## config.mk

```make
export PLATFORM = ihp-sg13g2
export DESIGN_NAME = inst_fetch_flat
export DESIGN_NICKNAME = d
export VERILOG_FILES = /design/src/rtl/inst_fetch_pkg.sv /design/src/rtl/inst_fetch_if.sv /design/src/rtl/inst_fetch_slot.sv /design/src/rtl/inst_fetch.sv /design/src/flat_wrapper.sv
export SDC_FILE = /design/constraint.sdc
export NUM_CORES = 1
export LEC_CHECK = 0
export ABC_AREA = 0
export BUFFER_PORTS_ARGS = -buffer_cell sg13g2_buf_2
export CORE_ASPECT_RATIO = 1.1
export CORE_MARGIN = 20
export CORE_UTILIZATION = 45
export CTS_CLUSTER_DIAMETER = 200
export DETAILED_ROUTE_END_ITERATION = 10
export GPL_TIMING_DRIVEN = 0
export MAX_ROUTING_LAYER = Metal4
export PLACE_DENSITY = 0.77
export SLEW_MARGIN = 20
export SYNTH_ARGS = -nofsm -noshare
export SYNTH_HDL_FRONTEND = slang
export SYNTH_SLANG_ARGS = --single-unit
```

## constraint.sdc

```tcl
create_clock -name clk -period 1.01 [get_ports clk]
set_input_delay 0.202 -clock clk [delete_from_list [all_inputs] [get_ports clk]]
set_output_delay 0.202 -clock clk [all_outputs]
set_load 0.01 [all_outputs]
```

## src/rtl/inst_fetch_pkg.sv

```systemverilog
// Shared types and helpers for the instruction fetch stage.
// The alignment check is kept here so the data-side fetch can reuse it.
package inst_fetch_pkg;

  localparam int ADDR_W = 32;
  localparam int INST_W = 32;

  typedef enum logic [1:0] {
    S_IDLE = 2'd0,
    S_REQ  = 2'd1,
    S_RESP = 2'd2
  } fetch_state_t;

  function automatic logic addr_aligned(input logic [1:0] lsb);
    return (lsb == 2'b00);
  endfunction

endpackage

```

## src/rtl/inst_fetch_if.sv

```systemverilog
// Signals between the fetch stage and its PC stage, decode stage and instruction memory.
interface inst_fetch_if;
  import inst_fetch_pkg::*;

  logic              pc_valid;
  logic [ADDR_W-1:0] pc_addr;
  logic              fetch_stall;
  logic              flush;
  logic              id_stall;
  logic              inst_req;
  logic [ADDR_W-1:0] inst_addr;
  logic              inst_addr_ok;
  logic              inst_data_ok;
  logic [INST_W-1:0] inst_rdata;
  logic              id_valid;
  logic [ADDR_W-1:0] id_pc;
  logic [INST_W-1:0] id_inst;
  logic              id_adel;

  modport slave (
    input  pc_valid, pc_addr, flush, id_stall, inst_addr_ok, inst_data_ok, inst_rdata,
    output fetch_stall, inst_req, inst_addr, id_valid, id_pc, id_inst, id_adel
  );

  modport master (
    output pc_valid, pc_addr, flush, id_stall, inst_addr_ok, inst_data_ok, inst_rdata,
    input  fetch_stall, inst_req, inst_addr, id_valid, id_pc, id_inst, id_adel
  );

endinterface

```

## src/rtl/inst_fetch_slot.sv

```systemverilog
// One-entry output register toward decode.
// Priority on the valid bit: flush, then load, then consume.
module inst_fetch_slot
  import inst_fetch_pkg::*;
(
  input  logic              clk,
  input  logic              rst_n,
  input  logic              i_flush,
  input  logic              i_stall,
  input  logic              i_load,
  input  logic [ADDR_W-1:0] i_pc,
  input  logic [INST_W-1:0] i_inst,
  input  logic              i_adel,
  output logic              o_valid,
  output logic [ADDR_W-1:0] o_pc,
  output logic [INST_W-1:0] o_inst,
  output logic              o_adel
);

  logic              r_valid;
  logic [ADDR_W-1:0] r_pc;
  logic [INST_W-1:0] r_inst;
  logic              r_adel;

  always_ff @(posedge clk or negedge rst_n) begin
    if (!rst_n) begin
      r_valid <= 1'b0;
      r_pc    <= '0;
      r_inst  <= '0;
      r_adel  <= 1'b0;
    end else begin
      if (i_flush)      r_valid <= 1'b0;
      else if (i_load)  r_valid <= 1'b1;
      else if (!i_stall) r_valid <= 1'b0;

      if (i_load && !i_flush) begin
        r_pc   <= i_pc;
        r_inst <= i_inst;
        r_adel <= i_adel;
      end
    end
  end

  assign o_valid = r_valid;
  assign o_pc    = r_pc;
  assign o_inst  = r_inst;
  assign o_adel  = r_adel;

endmodule

```

## src/rtl/inst_fetch.sv

```systemverilog
// Fetch stage: takes PCs from the PC stage, runs one outstanding memory
// transaction at a time, and parks each result in a one-entry slot for decode.
module inst_fetch
  import inst_fetch_pkg::*;
(
  input  logic         clk,
  input  logic         rst_n,
  inst_fetch_if.slave  bus
);

  fetch_state_t      r_state, w_state_nxt;
  logic              r_inst_req, w_inst_req_nxt;
  logic [ADDR_W-1:0] r_inst_addr, w_inst_addr_nxt;
  logic              r_discard, w_discard_nxt;

  logic              w_id_valid;
  logic              w_slot_free;
  logic              w_accept;
  logic              w_load;
  logic [ADDR_W-1:0] w_load_pc;
  logic [INST_W-1:0] w_load_inst;
  logic              w_load_adel;

  assign w_slot_free = !w_id_valid || !bus.id_stall;
  assign w_accept    = (r_state == S_IDLE) && bus.pc_valid && !bus.flush && w_slot_free;

  always_ff @(posedge clk or negedge rst_n) begin
    if (!rst_n) begin
      r_state     <= S_IDLE;
      r_inst_req  <= 1'b0;
      r_inst_addr <= '0;
      r_discard   <= 1'b0;
    end else begin
      r_state     <= w_state_nxt;
      r_inst_req  <= w_inst_req_nxt;
      r_inst_addr <= w_inst_addr_nxt;
      r_discard   <= w_discard_nxt;
    end
  end

  always_comb begin
    w_state_nxt     = r_state;
    w_inst_req_nxt  = r_inst_req;
    w_inst_addr_nxt = r_inst_addr;
    w_discard_nxt   = r_discard;
    w_load          = 1'b0;
    w_load_pc       = r_inst_addr;
    w_load_inst     = bus.inst_rdata;
    w_load_adel     = 1'b0;

    case (r_state)
      S_IDLE: begin
        if (w_accept) begin
          // Misaligned PCs never reach memory; the error rides the slot instead.
          if (!addr_aligned(bus.pc_addr[1:0])) begin
            w_load      = 1'b1;
            w_load_pc   = bus.pc_addr;
            w_load_inst = '0;
            w_load_adel = 1'b1;
          end else begin
            w_inst_addr_nxt = bus.pc_addr;
            w_inst_req_nxt  = 1'b1;
            w_state_nxt     = S_REQ;
          end
        end
      end
      S_REQ: begin
        // The request stays up through a flush; only its response is dropped.
        if (bus.inst_addr_ok) begin
          w_inst_req_nxt = 1'b0;
          w_state_nxt    = S_RESP;
        end
        if (bus.flush) w_discard_nxt = 1'b1;
      end
      S_RESP: begin
        if (bus.inst_data_ok) begin
          w_state_nxt   = S_IDLE;
          w_discard_nxt = 1'b0;
          if (!r_discard && !bus.flush) w_load = 1'b1;
        end else if (bus.flush) begin
          w_discard_nxt = 1'b1;
        end
      end
      default: w_state_nxt = S_IDLE;
    endcase
  end

  inst_fetch_slot u_slot (
    .clk     (clk),
    .rst_n   (rst_n),
    .i_flush (bus.flush),
    .i_stall (bus.id_stall),
    .i_load  (w_load),
    .i_pc    (w_load_pc),
    .i_inst  (w_load_inst),
    .i_adel  (w_load_adel),
    .o_valid (w_id_valid),
    .o_pc    (bus.id_pc),
    .o_inst  (bus.id_inst),
    .o_adel  (bus.id_adel)
  );

  assign bus.id_valid    = w_id_valid;
  assign bus.fetch_stall = !bus.flush && !((r_state == S_IDLE) && w_slot_free);
  assign bus.inst_req    = r_inst_req;
  assign bus.inst_addr   = r_inst_addr;

  a_data_ok_in_resp: assert property (@(posedge clk) disable iff (!rst_n)
    bus.inst_data_ok |-> (r_state == S_RESP));
  a_addr_ok_in_req: assert property (@(posedge clk) disable iff (!rst_n)
    bus.inst_addr_ok |-> (r_state == S_REQ));

endmodule

```

## src/flat_wrapper.sv

```systemverilog
// flat-port wrapper written by rule: the top's interface ports become plain ports
module inst_fetch_flat import inst_fetch_pkg::*;
  (clk, rst_n, bus_pc_valid, bus_pc_addr, bus_flush, bus_id_stall, bus_inst_addr_ok, bus_inst_data_ok, bus_inst_rdata, bus_fetch_stall, bus_inst_req, bus_inst_addr, bus_id_valid, bus_id_pc, bus_id_inst, bus_id_adel);
  inst_fetch_if bus_i ();
  input  logic clk;
  input  logic rst_n;
  input wire logic [$bits(bus_i.pc_valid)-1:0] bus_pc_valid;
  input wire logic [$bits(bus_i.pc_addr)-1:0] bus_pc_addr;
  input wire logic [$bits(bus_i.flush)-1:0] bus_flush;
  input wire logic [$bits(bus_i.id_stall)-1:0] bus_id_stall;
  input wire logic [$bits(bus_i.inst_addr_ok)-1:0] bus_inst_addr_ok;
  input wire logic [$bits(bus_i.inst_data_ok)-1:0] bus_inst_data_ok;
  input wire logic [$bits(bus_i.inst_rdata)-1:0] bus_inst_rdata;
  output wire logic [$bits(bus_i.fetch_stall)-1:0] bus_fetch_stall;
  output wire logic [$bits(bus_i.inst_req)-1:0] bus_inst_req;
  output wire logic [$bits(bus_i.inst_addr)-1:0] bus_inst_addr;
  output wire logic [$bits(bus_i.id_valid)-1:0] bus_id_valid;
  output wire logic [$bits(bus_i.id_pc)-1:0] bus_id_pc;
  output wire logic [$bits(bus_i.id_inst)-1:0] bus_id_inst;
  output wire logic [$bits(bus_i.id_adel)-1:0] bus_id_adel;
  assign bus_i.pc_valid = bus_pc_valid;
  assign bus_i.pc_addr = bus_pc_addr;
  assign bus_i.flush = bus_flush;
  assign bus_i.id_stall = bus_id_stall;
  assign bus_i.inst_addr_ok = bus_inst_addr_ok;
  assign bus_i.inst_data_ok = bus_inst_data_ok;
  assign bus_i.inst_rdata = bus_inst_rdata;
  assign bus_fetch_stall = bus_i.fetch_stall;
  assign bus_inst_req = bus_i.inst_req;
  assign bus_inst_addr = bus_i.inst_addr;
  assign bus_id_valid = bus_i.id_valid;
  assign bus_id_pc = bus_i.id_pc;
  assign bus_id_inst = bus_i.id_inst;
  assign bus_id_adel = bus_i.id_adel;
  inst_fetch u_core (.clk(clk), .rst_n(rst_n), .bus(bus_i));
endmodule
```

==> out/metrics.yaml, run 1 <==
worst_setup_path:
  crit_slowest_cell: "dfrbpq_2"
  critPathMostFrequentCell: "nor2_2"
  critical_path_buf_inv_count: 2
  max_stage_delay_ns: 0.20
  critPathRequiredTime_ns: 0.81
  worstPathArrival_ns: 0.96
  cp-end-kind: "primary output"
  start_kind: "register"
  criticalPathCategory: "reg -> out"
  crit_path_cell_trace: "or2_2 > buf_2 > nor2_2 > nor2_2 > buf_8"
  path_delay_family: "simple AND/OR/NAND/NOR gates"
  path_max_fanout: 4
routing:
  vias: 3807
  routed_wl_mm: 20.63
  routedWlPerCell_um: 31.36
  drt_iter0_markers: 151
  firstDrtPassIters: 4
  via_per_inst: 5.786
  postRouteAntennaNets: 0
  drc: 0
floorplanning:
  tap_cells: 0
  die_h_um: 178.4
  core_mm2: 0.01657
  initial_core_util: 0.4726
  chipWidth_um: 165.8
  ios: 171
  rows: 35
  die_area_mm2: 0.02957
clock_network:
  clockBufferDepth: 2
  path_clk_slew_ns: 0.04
  tritoncts: "built"
  cts-root-buf: "buf_4"
  cts_made_buffers: 17
  htreeDepth: 4
  clk_latency_ns: 0.34
  clock_sinks: 102
timing:
  tightest_slew_ns: 0.2518
  period_share: 1.149
  clock_skew_ns: 0.006207
  finalMaxSlewViolations: 0
  rsz0062_at_grt: "true"
  slew-limit-headroom: 0.8996
  setup_slack_ns: -0.1505
  max_freq_mhz: 861.7
  final_hold_viol_count: 0
  setup_violations: 98
  drv_fanout: 1
  period_needed_ns: 1.161
placement:
  port_buffers: 170
  placed_cells: 592
  dp.final_hpwl_mm: 15.26
  gp_congestion: 0.7434
global_routing:
  gr-total-overflow: 0
  grt_pass1_wl_mm: 29.37
  grt_max_degree: 17
  antenna_found_initial: 0
  grt_pass1_vias: 4037
  grt_use_total: 0.1253
synthesis:
  synth_seq_area_share: 0.6380
  synth_top_area_share: 0.6380
  synth_fp_nets: 452
  syn_area_mm2: 0.007833
  synth_cells: 381
  synthTopCellsByCount: "dfrbpq_1 (102), nand2_1 (68), a21oi_1 (34), o21ai_1 (34), inv_1 (33)"
  ys_types: 24
  yosysTopAreaCell: "dfrbpq_1"
  avgSynthCellArea_um2: 20.56
  ys.flop_type: "dfrbpq_1"
  ys_seq_elements: 102
  yosysWarnings: 1
  synth_area_leaders: "dfrbpq_1 (64%), nand2_1 (6.3%), mux2_1 (6.3%)"
  synthMostInstantiatedCell: "dfrbpq_1"
finish:
  area_delta_synth_final_pct: 50.66
  nets: 721
  utilization: 0.7120
  stdcell_count: 658
  drive_gt1_frac: 0.4635
  antennaDiodeCount: 0
  fillerInstances: 728
power_and_ir_drop:
  p_leak_nw: 417.0
  power.density_mw_per_mm2: 930.9
  ir_worst_vdd_mv: 40.58
status:
  violations: "max-fanout violations, negative setup slack"
  outcome: "complete, but fails checks"
run:
  maxCapViolations: 0
hold_path:
  hp-class: "in -> reg"
==> worst paths after layout <==
path | to | slack, ns | start | depth (start not counted)
worst max-delay path | bus_fetch_stall | -0.15 | u_core.r_state[1] | 5
worst min-delay path | u_core.u_slot.o_inst[27] | 0.03 | bus_inst_rdata[27] | 3
worst max register to register | u_core.bus.inst_addr[11] | -0.14 | u_core.r_state[1] | 8
worst min register to register | u_core.u_slot.o_inst[14] | 0.29 | u_core.u_slot.o_inst[14] | 2
max in group asynchronous | u_core.u_slot.o_pc[14] | 0.11 | rst_n | 5
min in group asynchronous | u_core.u_slot.o_valid | 0.35 | rst_n | 3
==> stage by stage <==
stage	setup WS [ns]	hold slack, ns	power, W	setup TNS, ns	instance area, um^2
3_3_place_gp	-0.6750	0.2765	0.008422	-75.53	9375
4_1_cts	-0.1475	0.0008108	0.01093	-5.698	11280
6_report	-0.1505	0.02988	0.01099	-8.506	11800
2_1_floorplan	0.002275	0.2827	0.007506	0	7833
5_1_grt	-0.2250	0.0005355	0.01138	-15.27	11800
3_5_place_dp	-0.5718	0.2791	0.008525	-42.75	9673
==> flip-flops by register name, summed over array words and instances, names as in the netlist <==
signal and flops:
u_core.u_slot.o_adel 1, u_core.bus.inst_req 1, u_core.u_slot.o_pc 32, u_core.r_discard 1, u_core.bus.inst_addr 32, u_core.r_state 2
u_core.u_slot.o_valid 1, u_core.u_slot.o_inst 32
==> where the power goes <==
group          internal, W  switching [W]
Clock              0.00123        0.00101
Combinational      0.00106       0.000866
Sequential         0.00649       0.000334
==> layout make-up <==
class | count | area, um^2 | share of cell area
clock inverter | 10 | 54.43 | 0.004613
buffer | 20 | 500.8 | 0.04244
timing repair buffer | 255 | 3210 | 0.2720
clock buffer | 17 | 391.9 | 0.03321
sequential | 102 | 5002 | 0.4239
inverter | 33 | 179.6 | 0.01522
multi-input combinational | 221 | 2462 | 0.2086
==> timing repair <==
item / in CTS / in global routing
setup endpoints to repair: 100 / 108
pin swaps: 10 / 20
resized for setup: 124 / 68
hold endpoints to repair: 0 / 6
hold buffers: 0 / 6
setup buffers: 28 / 15
==> tightest hold or removal path, cell delays in order <==
cell     delay [ns]
buf_2          0.06
nand2_1        0.03
a21oi_1        0.05
==> cells by family (layout without fill, tap and decap cells) <==
logic type / count (synthesis) / count (layout) / share of synthesized area
buf+inv: 58 / 335 / 0.07136
simple gates: 87 / 87 / 0.08966
compound gates: 103 / 103 / 0.1282
mux: 31 / 31 / 0.07275
flops: 102 / 102 / 0.6380
==> metal layers <==
metal   wire length [um]  up-vias  GRT usage
Metal4               441        0          0
Metal1                 -     1921          -
Metal2             11730     1813     0.2387
Metal3              8463       73     0.1341
Metal5                 0        -          -
==> cells in the final DEF, fill, tap and decap left out, types with 2 or more instances in the layout <==
master and count:
buf_2 179, dfrbpq_1 99, buf_8 46, nand2_1 44
inv_1 43, buf_1 37, o21ai_1 34, a22oi_1 31
mux2_1 27, nand2_2 25, buf_16 22, a21oi_1 19
a21oi_2 15, dlygate4sd3_1 6, mux2_2 4, a21o_1 4
nand2b_1 3, and2_1 3, dfrbpq_2 3, nor2_2 2
nor3_2 2, nand2b_2 2, buf_4 2
No activity file was read; power rests on OpenSTA's default activity.
==> inputs of run 2 (changes only) <==
--- a/config.mk
+++ b/config.mk
@@ -12,7 +12,6 @@
 export CORE_UTILIZATION = 45
 export CTS_CLUSTER_DIAMETER = 200
 export DETAILED_ROUTE_END_ITERATION = 10
-export GPL_TIMING_DRIVEN = 0
 export MAX_ROUTING_LAYER = Metal4
 export PLACE_DENSITY = 0.77
 export SLEW_MARGIN = 20
==> constraint.sdc (replaced) <==
create_clock -name clk -period 1 [get_ports clk]
set_input_delay 0.2 -clock clk [delete_from_list [all_inputs] [get_ports clk]]
set_output_delay 0.2 -clock clk [all_outputs]
set_load 0.01 [all_outputs]
==> out/metrics.yaml, run 2 (synthesized netlist as in run 1, its figures left out) <==
timing:
  clock_skew_ns: 0.007708  # was 0.006207 ns
  tightest_slew_ns: 0.2233  # was 0.2518 ns
  final_hold_viol_count: 0  # unchanged
  period_share: 1.193
  rsz0062_at_grt: "true"  # unchanged
  tns_ns: -11.76  # was -8.506 ns
  max_freq_mhz: 838.0
  setup_violations: 100  # was 98
  finalMaxSlewViolations: 0  # unchanged
  period_needed_ns: 1.193
  slew-limit-headroom: 0.9110  # was 0.8996
  setup_slack_ns: -0.1933  # was -0.1505 ns
  drv_fanout: 1  # unchanged
floorplanning:
  ios: 171  # unchanged
  core_mm2: 0.01657  # unchanged
  chipWidth_um: 165.8  # unchanged
  initial_core_util: 0.4726  # unchanged
  die_h_um: 178.4  # unchanged
  die_area_mm2: 0.02957  # unchanged
  rows: 35  # unchanged
  tap_cells: 0  # unchanged
worst_setup_path:
  rrSetupSlack_ns: -0.19  # was -0.14 ns
  worstReg2RegEnd: "u_core.u_slot.o_pc[10]"  # was u_core.bus.inst_addr[11]
  cp-end-kind: "register"  # was primary output
  reg2reg_from: "u_core.r_state[1]"  # unchanged
  worstPathArrival_ns: 1.41  # was 0.96 ns
  start_kind: "register"  # unchanged
  path_max_fanout: 6  # was 4
  reg2regPathDepth: 8  # unchanged
  criticalPathCategory: "reg -> reg"  # was reg -> out
  critPathRequiredTime_ns: 1.21  # was 0.81 ns
power_and_ir_drop:
  power.density_mw_per_mm2: 939.1  # was 930.9 mW/mm^2
  ir_worst_vdd_mv: 15.85  # was 40.58 mV
  finalPower_w: 0.01116  # was 0.01099 W
  p_leak_nw: 416.4  # was 417.0 nW
finish:
  antennaDiodeCount: 0  # unchanged
  drive_gt1_frac: 0.4657  # was 0.4635
  fin_area_mm2: 0.01188  # was 0.01180 mm^2
  area_delta_synth_final_pct: 51.66  # was 50.66%
  nets: 733  # was 721
  final_common_cell: "buf_2"  # unchanged
  mostFrequentLayoutCells: "buf_2 (189), dfrbpq_1 (102), nand2_1 (64)"  # was buf_2 (179), dfrbpq_1 (99), buf_8 (46)
  utilization: 0.7167  # was 0.7120
clock_network:
  clock_sinks: 102  # unchanged
  tritoncts: "built"  # unchanged
  htreeDepth: 4  # unchanged
  path_clk_slew_ns: 0.04  # about the same
  cts-root-buf: "buf_4"  # unchanged
  cts_made_buffers: 17  # unchanged
  clk_latency_ns: 0.34  # about the same
  clockBufferDepth: 2  # unchanged
routing:
  routedWlPerCell_um: 30.17  # was 31.36 um
  via_per_inst: 5.712  # was 5.786
  wl_metal3_mm: 8.043  # was 8.463 mm
  postRouteAntennaNets: 0  # unchanged
  metal4_length_um: 470  # was 441 um
  drt_iter0_markers: 115  # was 151
  drc: 0  # unchanged
  firstDrtPassIters: 4  # unchanged
  vias: 3827  # was 3807
  routed_wl_mm: 20.21  # was 20.63 mm
  wl_metal2_mm: 11.70  # was 11.73 mm
placement:
  gp_congestion: 0.7306  # was 0.7434
  port_buffers: 170  # unchanged
  dp.final_hpwl_mm: 15.20  # was 15.26 mm
  pre_cts_slack_ns: -0.1629  # was -0.5718 ns
  dpl-instance-area_mm2: 0.01003  # was 0.009673 mm^2
global_routing:
  gr-total-overflow: 0  # unchanged
  grt_max_degree: 17  # unchanged
  grt_pass1_vias: 3990  # was 4037
  antenna_found_initial: 0  # unchanged
  grt_pass1_wl_mm: 29.04  # was 29.37 mm
  grt_use_total: 0.1225  # was 0.1253
hold_path:
  min_from: "bus_inst_addr_ok"  # was bus_inst_rdata[27]
  hp-class: "in -> reg"  # unchanged
  hold_end: "u_core.r_state[0]"  # was u_core.u_slot.o_inst[27]
  holdPathStages: 2  # was 3
status:
  outcome: "complete, but fails checks"  # unchanged
  violations: "max-fanout violations, negative setup slack"  # unchanged
run:
  maxCapViolations: 0  # unchanged
==> run 2: worst max path at each step <==
stage	from	end	slack, ns	depth (start not counted)
final	u_core.r_state[1]	u_core.u_slot.o_pc[10]	-0.19	8
after global placement	bus_id_stall	u_core.u_slot.o_pc[7]	-0.11	7
after floorplan	u_core.r_state[1]	u_core.u_slot.o_pc[10]	0.0002	6
after detailed placement	bus_id_stall	u_core.u_slot.o_pc[11]	-0.16	6
after global routing	u_core.r_state[1]	u_core.u_slot.o_pc[7]	-0.24	8
after CTS	u_core.r_state[1]	bus_fetch_stall	-0.14	5
==> run 2: cell type report <==
cell class | instances | area (um^2)
clock inverter | 10 | 54.43
fill | 713 | 4696
multi-input combinational | 221 | 2478
clock buffer | 17 | 391.9
inverter | 33 | 179.6
timing repair buffer | 287 | 3778
sequential | 102 | 4997
==> run 2: metal layers <==
layer	share of wire	GRT usage
Metal3	0.40	0.1248
Metal4	0.023	0.0003126
Metal2	0.58	0.2415
Metal5	0	-
==> run 2: power by group <==
group	switching, W	total (W)	internal [W]
Combinational	0.000875	0.00200	0.00113
Clock	0.00101	0.00224	0.00124
Sequential	0.000354	0.00691	0.00656
==> run 2: timing repair <==
action | CTS | global route
resized for setup | 57 | 61
endpoints found under the setup margin | 93 | 101
endpoints found under the hold margin | 0 | 8
pin swaps | 38 | 12
setup buffers | 17 | 10
gates cloned | 0 | 0
hold buffers | 0 | 8
==> run 2: metrics by stage <==
step | instances | hold slack, ns
global route | 670 | 0.001412
global placement | 613 | 0.2795
CTS | 656 | 0.01084
detailed placement | 613 | 0.2840
finish | 670 | 0.02627
floorplan | 381 | 0.2810
==> run 2: worst max-delay path, cell delays in order, from the launching register on <==
cell	delay, ns
dfrbpq_1	0.18
or2_2	0.15
buf_2	0.09
nor4_2	0.19
buf_2	0.16
buf_16	0.10
buf_16	0.08
a22oi_1	0.08
o21ai_1	0.05
==> inputs of run 3 (changes only) <==
--- a/config.mk
+++ b/config.mk
@@ -7,13 +7,15 @@
 export LEC_CHECK = 0
 export ABC_AREA = 0
 export BUFFER_PORTS_ARGS = -buffer_cell sg13g2_buf_2
+export CELL_PAD_IN_SITES_DETAIL_PLACEMENT = 2
+export CELL_PAD_IN_SITES_GLOBAL_PLACEMENT = 2
 export CORE_ASPECT_RATIO = 1.1
 export CORE_MARGIN = 20
-export CORE_UTILIZATION = 45
+export CORE_UTILIZATION = 30
 export CTS_CLUSTER_DIAMETER = 200
 export DETAILED_ROUTE_END_ITERATION = 10
 export MAX_ROUTING_LAYER = Metal4
-export PLACE_DENSITY = 0.77
+export PLACE_DENSITY = 0.83
 export SLEW_MARGIN = 20
 export SYNTH_ARGS = -nofsm -noshare
 export SYNTH_HDL_FRONTEND = slang
==> out/metrics.yaml, run 3 (synthesized netlist as in run 1, its figures left out) <==
timing:
  period_needed_ns: 1.137  # was 1.193 ns
  setup_violations: 99  # was 100
  final_hold_viol_count: 0  # unchanged
  drv_fanout: 1  # unchanged
  rsz0062_at_grt: "true"  # unchanged
  period_share: 1.137  # was 1.193
  hold-worst-slack_ns: 0.05889  # was 0.02627 ns
  tightest_slew_ns: 0.2401  # was 0.2233 ns
  finalMaxSlewViolations: 0  # unchanged
  max_freq_mhz: 879.4  # was 838.0 MHz
  setup_slack_ns: -0.1372  # was -0.1933 ns
  clock_skew_ns: 0.007453  # was 0.007708 ns
  slew-limit-headroom: 0.9042  # was 0.9110
finish:
  nets: 731  # was 733
  area_delta_synth_final_pct: 61.38  # was 51.66%
  final_common_cell: "buf_2"  # unchanged
  mostFrequentLayoutCells: "buf_2 (186), dfrbpq_1 (101), nand2_2 (45)"  # was buf_2 (189), dfrbpq_1 (102), nand2_1 (64)
  drive_gt1_frac: 0.5449  # was 0.4657
  stdcell_count: 668  # was 670
  antennaDiodeCount: 0  # unchanged
worst_setup_path:
  rrSetupSlack_ns: -0.14  # was -0.19 ns
  critPathRequiredTime_ns: 1.18  # was 1.21 ns
  worstReg2RegEnd: "u_core.u_slot.o_inst[7]"  # was u_core.u_slot.o_pc[10]
  crit_path_cell_trace: "buf_2 > nand2b_2 > nor3_2 > buf_8 > buf_16 > buf_16 > nand2_2 > a21oi_2"  # was or2_2 > buf_2 > nor4_2 > buf_2 > buf_16 > buf_16 > a22oi_1 > o21ai_1
  critical_path_buf_inv_count: 4  # unchanged
  reg2regPathDepth: 8  # unchanged
  crit_slowest_cell: "nor3_2"  # was nor4_2
  worstPathArrival_ns: 1.32  # was 1.41 ns
  criticalPathCategory: "reg -> reg"  # unchanged
  path_delay_family: "buffers and inverters"  # unchanged
  start_kind: "register"  # unchanged
  path_max_fanout: 8  # was 6
  cp-end-kind: "register"  # unchanged
  reg2reg_from: "u_core.r_state[0]"  # was u_core.r_state[1]
  max_stage_delay_ns: 0.19  # about the same
  critPathMostFrequentCell: "buf_16"
routing:
  drc: 0  # unchanged
  firstDrtPassIters: 4  # unchanged
  postRouteAntennaNets: 0  # unchanged
  drt_iter0_markers: 126  # was 115
  vias: 3905  # was 3827
  via_per_inst: 5.846  # was 5.712
  routedWlPerCell_um: 36.18  # was 30.17 um
  routed_wl_mm: 24.17  # was 20.21 mm
clock_network:
  clk_latency_ns: 0.31  # was 0.34 ns
  cts_made_buffers: 17  # unchanged
  clock_sinks: 102  # unchanged
  htreeDepth: 4  # unchanged
  path_clk_slew_ns: 0.03  # was 0.04 ns
  tritoncts: "built"  # unchanged
  clockBufferDepth: 2  # unchanged
  cts-root-buf: "buf_8"  # was buf_4
floorplanning:
  die_area_mm2: 0.04065  # was 0.02957 mm^2
  rows: 44  # was 35
  tap_cells: 0  # unchanged
  die_h_um: 209.5  # was 178.4 um
  chipWidth_um: 194.1  # was 165.8 um
  ios: 171  # unchanged
  initial_core_util: 0.3066  # was 0.4726
  core_mm2: 0.02555  # was 0.01657 mm^2
global_routing:
  antenna_found_initial: 0  # unchanged
  grt_pass1_wl_mm: 35.13  # was 29.04 mm
  grt_use_total: 0.1076  # was 0.1225
  grt_max_degree: 17  # unchanged
  grt_pass1_vias: 4364  # was 3990
  gr-total-overflow: 0  # unchanged
placement:
  port_buffers: 170  # unchanged
  placed_cells: 616  # was 613
  dp.final_hpwl_mm: 18.05  # was 15.20 mm
  gp_congestion: 0.7053  # was 0.7306
hold_path:
  hold_end: "u_core.r_state[0]"  # unchanged
  holdPathStages: 2  # unchanged
  hp-class: "in -> reg"  # unchanged
  min_from: "bus_inst_addr_ok"  # unchanged
run:
  maxCapViolations: 0  # unchanged
power_and_ir_drop:
  power.density_mw_per_mm2: 1000  # was 939.1 mW/mm^2
  p_leak_nw: 926.0  # was 416.4 nW
  ir_worst_vdd_mv: 15.66  # was 15.85 mV
status:
  violations: "max-fanout violations, negative setup slack"  # unchanged
  outcome: "complete, but fails checks"  # unchanged
run 3: cell types whose count changed in the layout (fill, tap and decap cells not counted), moves of 2 or more:
cell           delta
nand2_1          -40
nand2_2          +40
buf_16           +22
buf_8             -8
dlygate4sd3_1     -8
buf_1             -4
buf_2             -3
a21oi_1           -2
a21oi_2           +2
run 3: cell type report:
| class | instances | area (um^2) |
|---|---|---|
| inverters | 33 | 179.6 |
| fillers | 1538 | 12910 |
| clock inverters | 10 | 54.43 |
| repair buffers | 285 | 4028 |
| flip-flops and latches | 102 | 4999 |
| multi-input cells | 221 | 2631 |
| clock buffers | 17 | 749.3 |
run 3: what timing repair did:
| action | 4_1_cts | 5_1_grt |
|---|---|---|
| setup buffers | 18 | 11 |
| hold buffers | 0 | 0 |
| setup endpoints to repair | 96 | 101 |
| pin swaps | 67 | 34 |
| resized for setup | 143 | 43 |
run 3: through the flow:
stage               TNS, ns  power (W)  setup slack (ns)    util  cell area, um^2
global placement     -11.61   0.008681           -0.2028  0.3967            10140
detailed placement   -13.69   0.008790           -0.2212  0.3973            10150
finish               -8.412    0.01264           -0.1372  0.4948            12640
global route         -12.85    0.01312           -0.1988  0.4948            12640
floorplan                 0   0.007581         0.0001635       -             7833
CTS                  -7.397    0.01264           -0.1120  0.4776            12200
run 3: how the worst max path moves through the flow:
stage | depth (start not counted) | slack [ns] | from | endpoint
after floorplan | 6 | 0.0002 | u_core.r_state[1] | u_core.u_slot.o_pc[10]
after global placement | 7 | -0.20 | u_core.r_state[1] | u_core.u_slot.o_pc[3]
after detailed placement | 7 | -0.22 | u_core.r_state[1] | u_core.u_slot.o_pc[17]
after CTS | 5 | -0.11 | u_core.u_slot.o_valid | bus_fetch_stall
after global routing | 5 | -0.20 | u_core.u_slot.o_valid | bus_fetch_stall
final | 8 | -0.14 | u_core.r_state[0] | u_core.u_slot.o_inst[7]
run 3: metal layers:
layer	global-route usage	wire length (um)	vias up
Metal1	-	-	1943
Metal2	0.2146	14560	1906
Metal3	0.1082	9210	56
Metal4	0	396	0
Metal5	-	0	-
run 3: report_power, final:
| group | switching, W | internal [W] |
|---|---|---|
| registers | 0.000384 | 0.00657 |
| clock network | 0.00124 | 0.00243 |
| logic | 0.000919 | 0.00111 |
